$ cat config.mk
export PLATFORM = ihp-sg13g2
export DESIGN_NAME = opb_register_simulink2ppc_flat
export DESIGN_NICKNAME = d
export VERILOG_FILES = /design/src/rtl/opb_register_simulink2ppc_if.sv /design/src/rtl/opb_register_simulink2ppc.sv /design/src/flat_wrapper.sv
export SDC_FILE = /design/constraint.sdc
export NUM_CORES = 1
export LEC_CHECK = 0
export BUFFER_PORTS_ARGS = -buffer_cell sg13g2_buf_2
export CAP_MARGIN = 40
export CORE_MARGIN = 17
export CORE_UTILIZATION = 10
export CTS_BUF_LIST = sg13g2_buf_8 sg13g2_buf_16
export DETAILED_ROUTE_END_ITERATION = 8
export HOLD_SLACK_MARGIN = 0.15
export MAX_ROUTING_LAYER = Metal4
export PLACE_DENSITY = 0.82
export SLEW_MARGIN = 30
export SYNTH_ARGS = -nofsm -noshare
export SYNTH_HDL_FRONTEND = slang
export SYNTH_SLANG_ARGS = --single-unit
$ cat constraint.sdc
create_clock -name OPB_Clk -period 0.8 [get_ports OPB_Clk]
set_input_delay 0.04 -clock OPB_Clk [delete_from_list [all_inputs] [get_ports OPB_Clk]]
set_output_delay 0.04 -clock OPB_Clk [all_outputs]
set_load 0.02 [all_outputs]
$ cat src/rtl/opb_register_simulink2ppc_if.sv
// OPB slave-side signal bundle for the simulink-to-PPC read-back register.
// The master modport is the bus side; the slave modport is the register.
interface opb_register_simulink2ppc_if #(
    parameter int AW = 32,
    parameter int DW = 32
);
    logic [0:AW-1]     OPB_ABus;
    logic [0:DW/8-1]   OPB_BE;
    logic [0:DW-1]     OPB_DBus;
    logic              OPB_RNW;
    logic              OPB_select;
    logic              OPB_seqAddr;
    logic [0:DW-1]     Sl_DBus;
    logic              Sl_xferAck;
    logic              Sl_errAck;
    logic              Sl_retry;
    logic              Sl_toutSup;

    modport master (
        output OPB_ABus, OPB_BE, OPB_DBus, OPB_RNW, OPB_select, OPB_seqAddr,
        input  Sl_DBus, Sl_xferAck, Sl_errAck, Sl_retry, Sl_toutSup
    );

    modport slave (
        input  OPB_ABus, OPB_BE, OPB_DBus, OPB_RNW, OPB_select, OPB_seqAddr,
        output Sl_DBus, Sl_xferAck, Sl_errAck, Sl_retry, Sl_toutSup
    );
endinterface

$ cat src/rtl/opb_register_simulink2ppc.sv
// OPB read-back register: captures a fabric word on user_valid and serves it,
// plus a status word (update count, sticky new flag, freeze bit), to the PPC.
//
//   state   | meaning
//   --------+-----------------------------------------------------------
//   ST_IDLE | waiting for an address hit; snapshot/side effects on hit
//   ST_ACK  | Sl_xferAck high, Sl_DBus carries the read snapshot
//   ST_TURN | bus turnaround; select ignored, outputs low
module opb_register_simulink2ppc #(
    parameter logic [31:0] C_BASEADDR   = 32'hFFFF_FFFF,
    parameter logic [31:0] C_HIGHADDR   = 32'h0000_0000,
    parameter int          C_OPB_AWIDTH = 32,
    parameter int          C_OPB_DWIDTH = 32,
    parameter              C_FAMILY     = "virtex5"
) (
    input  logic                         OPB_Clk,
    input  logic                         OPB_Rst,
    opb_register_simulink2ppc_if.slave   opb,
    input  logic [31:0]                  user_data_in,
    input  logic                         user_valid,
    output logic                         user_frozen
);

    typedef enum logic [1:0] {
        ST_IDLE = 2'd0,
        ST_ACK  = 2'd1,
        ST_TURN = 2'd2
    } state_t;

    state_t state, state_nxt;

    logic [C_OPB_AWIDTH-1:0] addr;
    logic [5:0]              reg_sel;
    logic                    in_range;
    logic                    hit;
    logic                    sel_data;
    logic                    sel_status;
    logic                    capture;
    logic                    wr_status;
    logic                    new_clr;

    logic [31:0]             cap;
    logic [15:0]             update_count;
    logic                    new_flag;
    logic                    freeze;
    logic [C_OPB_DWIDTH-1:0] rd_word;
    logic [C_OPB_DWIDTH-1:0] rd_q;

    assign addr       = opb.OPB_ABus;
    assign reg_sel    = opb.OPB_ABus[24:29];
    assign in_range   = (addr >= C_BASEADDR) && (addr <= C_HIGHADDR);
    assign hit        = opb.OPB_select && in_range && (state == ST_IDLE);
    assign sel_data   = (reg_sel == 6'd0);
    assign sel_status = (reg_sel == 6'd1);

    // freeze gates the strobe completely, so a frozen word never moves
    assign capture    = user_valid && !freeze;
    assign wr_status  = hit && !opb.OPB_RNW && sel_status && opb.OPB_BE[3];
    assign new_clr    = (hit && opb.OPB_RNW && sel_data) ||
                        (wr_status && opb.OPB_DBus[30]);

    always_comb begin
        rd_word = '0;
        if (sel_data)
            rd_word = cap;
        else if (sel_status)
            rd_word = {update_count, 14'd0, new_flag, freeze};
    end

    always_comb begin
        state_nxt = state;
        case (state)
            ST_IDLE: if (hit) state_nxt = ST_ACK;
            ST_ACK:  state_nxt = ST_TURN;
            ST_TURN: state_nxt = ST_IDLE;
            default: state_nxt = ST_IDLE;
        endcase
    end

    always_ff @(posedge OPB_Clk or posedge OPB_Rst) begin
        if (OPB_Rst)
            state <= ST_IDLE;
        else
            state <= state_nxt;
    end

    always_ff @(posedge OPB_Clk or posedge OPB_Rst) begin
        if (OPB_Rst) begin
            cap          <= '0;
            update_count <= '0;
            new_flag     <= 1'b0;
            freeze       <= 1'b0;
            rd_q         <= '0;
        end else begin
            if (capture) begin
                cap          <= user_data_in;
                update_count <= update_count + 16'd1;
            end
            // a capture in the same cycle as a clear leaves the flag set
            if (capture)
                new_flag <= 1'b1;
            else if (new_clr)
                new_flag <= 1'b0;
            if (wr_status)
                freeze <= opb.OPB_DBus[31];
            rd_q <= (hit && opb.OPB_RNW) ? rd_word : '0;
        end
    end

    assign opb.Sl_DBus    = rd_q;
    assign opb.Sl_xferAck = (state == ST_ACK);
    assign opb.Sl_errAck  = 1'b0;
    assign opb.Sl_retry   = 1'b0;
    assign opb.Sl_toutSup = 1'b0;
    assign user_frozen    = freeze;

    logic unused_ok;
    assign unused_ok = ^{opb.OPB_seqAddr, opb.OPB_BE[0:2], opb.OPB_DBus[0:29],
                         |C_FAMILY};

endmodule

$ cat src/flat_wrapper.sv
// flat-port wrapper written by rule: the top's interface ports become plain ports
module opb_register_simulink2ppc_flat 
#(
    parameter logic [31:0] C_BASEADDR   = 32'hFFFF_FFFF,
    parameter logic [31:0] C_HIGHADDR   = 32'h0000_0000,
    parameter int          C_OPB_AWIDTH = 32,
    parameter int          C_OPB_DWIDTH = 32,
    parameter              C_FAMILY     = "       "
)
  (OPB_Clk, OPB_Rst, user_data_in, user_valid, user_frozen, opb_OPB_ABus, opb_OPB_BE, opb_OPB_DBus, opb_OPB_RNW, opb_OPB_select, opb_OPB_seqAddr, opb_Sl_DBus, opb_Sl_xferAck, opb_Sl_errAck, opb_Sl_retry, opb_Sl_toutSup);
  opb_register_simulink2ppc_if opb_i ();
  input  logic OPB_Clk;
  input  logic OPB_Rst;
  input  logic [31:0] user_data_in;
  input  logic user_valid;
  output logic user_frozen;
  input wire logic [$bits(opb_i.OPB_ABus)-1:0] opb_OPB_ABus;
  input wire logic [$bits(opb_i.OPB_BE)-1:0] opb_OPB_BE;
  input wire logic [$bits(opb_i.OPB_DBus)-1:0] opb_OPB_DBus;
  input wire logic [$bits(opb_i.OPB_RNW)-1:0] opb_OPB_RNW;
  input wire logic [$bits(opb_i.OPB_select)-1:0] opb_OPB_select;
  input wire logic [$bits(opb_i.OPB_seqAddr)-1:0] opb_OPB_seqAddr;
  output wire logic [$bits(opb_i.Sl_DBus)-1:0] opb_Sl_DBus;
  output wire logic [$bits(opb_i.Sl_xferAck)-1:0] opb_Sl_xferAck;
  output wire logic [$bits(opb_i.Sl_errAck)-1:0] opb_Sl_errAck;
  output wire logic [$bits(opb_i.Sl_retry)-1:0] opb_Sl_retry;
  output wire logic [$bits(opb_i.Sl_toutSup)-1:0] opb_Sl_toutSup;
  assign opb_i.OPB_ABus = opb_OPB_ABus;
  assign opb_i.OPB_BE = opb_OPB_BE;
  assign opb_i.OPB_DBus = opb_OPB_DBus;
  assign opb_i.OPB_RNW = opb_OPB_RNW;
  assign opb_i.OPB_select = opb_OPB_select;
  assign opb_i.OPB_seqAddr = opb_OPB_seqAddr;
  assign opb_Sl_DBus = opb_i.Sl_DBus;
  assign opb_Sl_xferAck = opb_i.Sl_xferAck;
  assign opb_Sl_errAck = opb_i.Sl_errAck;
  assign opb_Sl_retry = opb_i.Sl_retry;
  assign opb_Sl_toutSup = opb_i.Sl_toutSup;
  opb_register_simulink2ppc #(.C_BASEADDR(C_BASEADDR), .C_HIGHADDR(C_HIGHADDR), .C_OPB_AWIDTH(C_OPB_AWIDTH), .C_OPB_DWIDTH(C_OPB_DWIDTH), .C_FAMILY(C_FAMILY)) u_core (.OPB_Clk(OPB_Clk), .OPB_Rst(OPB_Rst), .opb(opb_i), .user_data_in(user_data_in), .user_valid(user_valid), .user_frozen(user_frozen));
endmodule
==> results of run 1 <==
[per-layer routing]
metal,track usage,routed length [µm],vias to the layer above
Metal1,-,-,66
Metal2,0.0436,595,30
Metal3,0.0189,348,0
Metal4,0,0,0
Metal5,-,0,-
[metrics by stage]
step / total power (W) / setup WS (ns) / util / cell area [µm²] / cells
floorplan: 0.000247 / 0.414 / - / 651 / 78
global placement: 0.000217 / 0.406 / 0.109 / 408 / 44
detailed placement: 0.000217 / 0.400 / 0.109 / 408 / 44
CTS: 0.000554 / 0.261 / 0.132 / 495 / 48
global route: 0.000582 / 0.235 / 0.132 / 495 / 48
finish: 0.000554 / 0.255 / 0.132 / 495 / 48
[kinds of logic (layout without fill, tap and decap cells)]
family,count (synthesis),after routing,share of synthesized area
other cells,1,37,0.0186
flops,2,2,0.251
simple gates,2,2,0.0465
buf+inv,37,7,0.684
[worst max-delay path by stage]
stage	endpoint	slack, ns	cells after the start
2_1_floorplan	opb_Sl_xferAck	0.41	1
3_3_place_gp	opb_Sl_xferAck	0.41	2
3_5_place_dp	opb_Sl_xferAck	0.40	2
4_1_cts	u_core.state[0]	0.26	3
5_1_grt	opb_Sl_xferAck	0.24	2
6_report	u_core.state[0]	0.26	3
[layout make-up]
type | instances | area, µm² | share of cell area
Sequential cell | 2 | 98.0 | 0.198
Timing Repair Buffer | 3 | 34.5 | 0.0696
Inverter | 1 | 5.44 | 0.0110
Multi-Input combinational cell | 2 | 18.1 | 0.0366
Tie cell | 37 | 269 | 0.542
Clock buffer | 3 | 70.8 | 0.143
[where the power goes]
part | switching [W] | total, W | internal (W)
Clock | 0.0000544 | 0.000328 | 0.000273
Combinational | 0.0000775 | 0.0000854 | 0.00000788
Sequential | 0.00000132 | 0.000141 | 0.000140
[synthesized netlist by cell type]
cell	n
buf_1	36
dfrbpq_1	2
nor2b_1	2
inv_1	1
tielo	1
==> run_results.csv, run 1 <==
group,metric,value,unit
worst_setup_path,crit_family,"buffers and inverters",
worst_hold_path,hp-class,"reg2reg",
floorplanning,io_pins,143,
layout,fin_nets,156,
power,power.density,1120,nW/µm²
sta,period_minus_slack,0.545,ns
routing,remaining_drc_errors,0,
worst_setup_path,r2r_cells,1,
floorplanning,die_height,96.5,µm
power,leakage,201,nW
worst_setup_path,r2r_end,"u_core.state[1]",
sta,finalSetupViolCount,0,
global_routing,overflow,0,
synthesis,synth-seq-cells,2,
worst_setup_path,r2r_slack,0.42,ns
worst_setup_path,worstSetupPathType,"in2async",
sta,drv_fanout,0,
worst_setup_path,critPathCaptureType,"async pin",
clock_tree,cts.htree.levels,1,
placement,io_buffers,2,
global_routing,grt_pass1_wl,1.22,mm
routing,antenna_left,0,
worst_setup_path,crit_required,0.78,ns
layout,mostFrequentLayoutCell,"tielo",
worst_setup_path,reg2reg_from,"u_core.state[0]",
worst_hold_path,min_delay_worst_endpoint,"u_core.state[1]",
layout,area_delta_synth_final,27.0,%
floorplanning,die_area,9300,µm²
routing,vias,96,
power,ir_worst_vdd,1490,µV
sta,maxSlewViolCount,0,
synthesis,synth_top_cell_area_share,0.670,
layout,diodes,0,
sta,rsz0062_at_grt,"false",
synthesis,avgSynthCellArea,9.29,µm²
layout,reg_top3,"u_core.state (2)",
worst_setup_path,start_kind,"primary input",
routing,post_drt_wl_per_cell,19.7,µm
sta,clock_skew,0.000522,ns
clock_tree,cts_tree,"built",
worst_setup_path,cp_max_fo,2,
clock_tree,postCtsSetupBuffers,0,
clock_tree,hold_buffers,1,
clock_tree,clk_latency,0.11,ns
synthesis,synthDistinctLibCells,5,
worst_setup_path,setup.worst_path.start,"OPB_Rst",
sta,max_freq,1840,MHz
run,max-cap-violations,0,
routing,via_per_inst,2.00,
clock_tree,clk_pin_slew,0.02,ns
layout,layout-drive-gt1-share,0.104,
floorplanning,core_area,3740,µm²
worst_hold_path,min_from,"u_core.state[1]",
sta,fin_crit_sh,0.681,
sta,worst_slew_margin_rel,0.978,
layout,top_register,"u_core.state",
global_routing,first_global_vias,124,
routing,drtIter0Drc,1,
worst_setup_path,crit_buf_inv,3,
synthesis,netlist_area,390,µm²
global_routing,antenna_found_initial,0,
synthesis,yosysWarningCount,1,
routing,drt_pre_antenna_iters,2,
sta,tns,0,ns
clock_tree,cts-root-buf,"buf_8",
worst_setup_path,cp_slowest_cell,"dlygate4sd3_1",
floorplanning,tapCellCount,0,
synthesis,ys_seq_area_frac,0.251,
worst_setup_path,cp.arrival,0.53,ns
worst_setup_path,max_stage_delay,0.36,ns
clock_tree,clk_path_buf_depth,2,
run_status,outcome,"finished, final reports clean",
synthesis,synthCells,42,
routing,routed_wl,944,µm
floorplanning,rows,16,
clock_tree,cts_made_buffers,3,
placement,gp_congestion,0.664,
sta,worst_slew_pin_slew,0.0549,ns
worst_setup_path,crit_chain,"dlygate4sd3_1 -> buf_2 -> inv_1",
layout,layout_common_cells,"tielo, buf_8, nor2b_1, buf_2, dfrbpq_1",
placement,dp_hpwl,856,µm
global_routing,grt_max_degree,3,
clock_tree,clock-sinks,2,
synthesis,synthTopCellsByArea,"buf_1, dfrbpq_1, nor2b_1",
sta,final_hold_viol_count,0,
synthesis,synth_top_area_cell,"buf_1",
clock_tree,cts_resized,0,
layout,largest_reg_flops,2,
layout,n_fill_cell,298,
worst_hold_path,hold_depth,1,
sta,fin_hold_ws,0.243,ns
floorplanning,start_util,0.104,
global_routing,grt_usage,0.0206,
floorplanning,die_w,96.5,µm
(Power assumes the default switching activity.)
==> run 2, diff against run 1 <==
ABC_AREA = 1   (was unset)
PLACE_DENSITY = 0.8   (was 0.82)
==> run_results.csv, run 2 <==
group,metric,value,unit
global_routing,overflow,0,
routing,vias,98,
clock_tree,clk_path_buf_depth,2,
global_routing,grt_pass1_wl,1.14,mm
clock_tree,clk_latency,0.12,ns
clock_tree,cts_resized,0,
floorplanning,die_height,97.6,µm
layout,largest_reg_flops,2,
routing,drtIter0Drc,1,
worst_setup_path,crit_required,0.78,ns
layout,fin_util,0.134,
sta,finalSetupViolCount,0,
placement,gp_congestion,0.661,
synthesis,synth_comb_area_leader,"buffers and inverters",
layout,mostFrequentLayoutCell,"tielo",
floorplanning,die_w,97.6,µm
clock_tree,cts_made_buffers,3,
worst_hold_path,hp-class,"reg2reg",
worst_setup_path,worstSetupPathType,"in2async",
sta,tns,0,ns
layout,top_register,"u_core.state",
power,ir_worst_vdd,489,µV
synthesis,synth-seq-cells,2,
clock_tree,clock-sinks,2,
placement,io_buffers,2,
clock_tree,cts.htree.levels,1,
sta,period_minus_slack,0.541,ns
run,max-cap-violations,0,
power,power.density,1100,nW/µm²
floorplanning,io_pins,143,
layout,fin_nets,157,
worst_hold_path,min_from,"u_core.state[1]",
synthesis,synthCells,43,
worst_setup_path,setup.worst_path.start,"OPB_Rst",
synthesis,ys_seq_area_frac,0.242,
global_routing,grt_usage,0.0186,
worst_setup_path,critPathCaptureType,"async pin",
routing,metal4WireLength,0,µm
synthesis,netlist_area,405,µm²
synthesis,synth_common_cells,"buf_1, dfrbpq_1, nor2_2",
sta,rsz0062_at_grt,"false",
routing,remaining_drc_errors,0,
worst_setup_path,start_kind,"primary input",
floorplanning,start_util,0.106,
synthesis,synth_top_area_cell,"buf_1",
global_routing,grt_max_degree,3,
floorplanning,core_area,3800,µm²
floorplanning,rows,16,
floorplanning,tapCellCount,0,
worst_setup_path,cp_max_fo,2,
sta,worst_slew_pin_slew,0.0582,ns
power,leakage,205,nW
clock_tree,cts-root-buf,"buf_8",
floorplanning,die_area,9530,µm²
synthesis,yosysWarningCount,1,
sta,maxSlewViolCount,0,
power,finalPower,0.000561,W
routing,antenna_left,0,
layout,layout-drive-gt1-share,0.163,
routing,drt_pre_antenna_iters,2,
synthesis,synth_top_cell_area_share,0.646,
layout,design_area,510,µm²
worst_setup_path,reg2reg_from,"u_core.state[0]",
global_routing,antenna_found_initial,0,
global_routing,first_global_vias,116,
sta,max_freq,1850,MHz
sta,worst_slew_margin_rel,0.977,
sta,final_hold_viol_count,0,
placement,postPlaceCellArea,423,µm²
synthesis,avgSynthCellArea,9.41,µm²
layout,reg_top3,"u_core.state (2)",
clock_tree,clk_pin_slew,0.02,ns
synthesis,synth_xor_xnor_area_share,0,
routing,wl_metal3,384,µm
clock_tree,cts_tree,"built",
sta,clock_skew,0.000198,ns
synthesis,yosysMostFrequentCell,"buf_1",
synthesis,ys.flop_type,"dfrbpq_1",
run_status,outcome,"finished, final reports clean",
routing,metal2Wirelength,582,µm
routing,post_drt_wl_per_cell,19.7,µm
routing,routed.top_layer,"Metal3",
synthesis,synthTopCellsByArea,"buf_1, dfrbpq_1, nor2_2",
synthesis,yosys-mux-area-fraction,0,
worst_setup_path,cp.arrival,0.53,ns
sta,fin_crit_sh,0.676,
layout,layout_common_cells,"tielo, buf_8, nor2_2, buf_2, dfrbpq_1",
layout,area_delta_synth_final,26.0,%
routing,routed_wl,966,µm
layout,diodes,0,
routing,via_per_inst,2.00,
synthesis,synthDistinctLibCells,6,
sta,drv_fanout,0,
synthesis,synth-simple-area-share,0.0538,
synthesis,synth_compound_area_frac,0,
-- run 2: cell count changes in the layout (fill, tap and decap cells not counted) --
cell     before  now
inv_4         0    1
nor2_2        0    2
nor2b_1       2    0
-- run 2: layout make-up --
| class | instances | area, µm² |
|---|---|---|
| fill | 292 | 3290 |
| sequential | 2 | 98.0 |
| clock buffer | 3 | 70.8 |
| inverter | 2 | 16.3 |
| timing repair buffer | 3 | 34.5 |
| tie | 37 | 269 |
| multi-input combinational | 2 | 21.8 |
-- run 2: path summary, 6_finish.rpt --
check / to / slack (ns) / cells after the start
hold / removal: u_core.state[1] / 0.26 / 1
setup / recovery: u_core.state[1] / 0.26 / 3
hold reg to reg: u_core.state[1] / 0.26 / 1
max in group OPB_Clk: opb_Sl_xferAck / 0.29 / 3
min in group asynchronous: u_core.state[0] / 0.52 / 3
setup reg to reg: u_core.state[1] / 0.43 / 2
-- run 2: cell families (layout without fill, tap and decap cells) --
group                  Yosys count  in the layout
buffers and inverters           38              8
DFF                              2              2
other                            1             37
and+or+nand+nor                  2              2
-- run 2: worst max-delay path, cell delays in order --
cell	delay, ns
dlygate4sd3_1	0.36
buf_2	0.07
inv_1	0.05
-- run 2: repair_timing --
action | CTS | global route
setup buffers | 0 | 0
hold buffers | 1 | 0
hold endpoints to repair | 2 | 0
-- run 2: stage by stage --
step                      hold slack, ns  worst slack (ns)  cells
after global placement             0.256             0.414     45
after floorplan                    0.191             0.440     79
after global routing               0.268             0.237     49
final                              0.260             0.259     49
after CTS                          0.263             0.257     49
after detailed placement           0.259             0.406     45
-- run 2: power breakdown --
| part | switching [W] | total [W] | internal [W] |
|---|---|---|---|
| clock | 0.0000583 | 0.000332 | 0.000274 |
| combinational | 0.0000789 | 0.0000869 | 0.00000799 |
| sequential | 0.00000254 | 0.000142 | 0.000140 |
-- run 2: routing by layer --
metal,vias to the layer above,global-route usage
Metal5,-,-
Metal1,67,-
Metal4,0,0
Metal2,31,0.0372
Metal3,0,0.0187
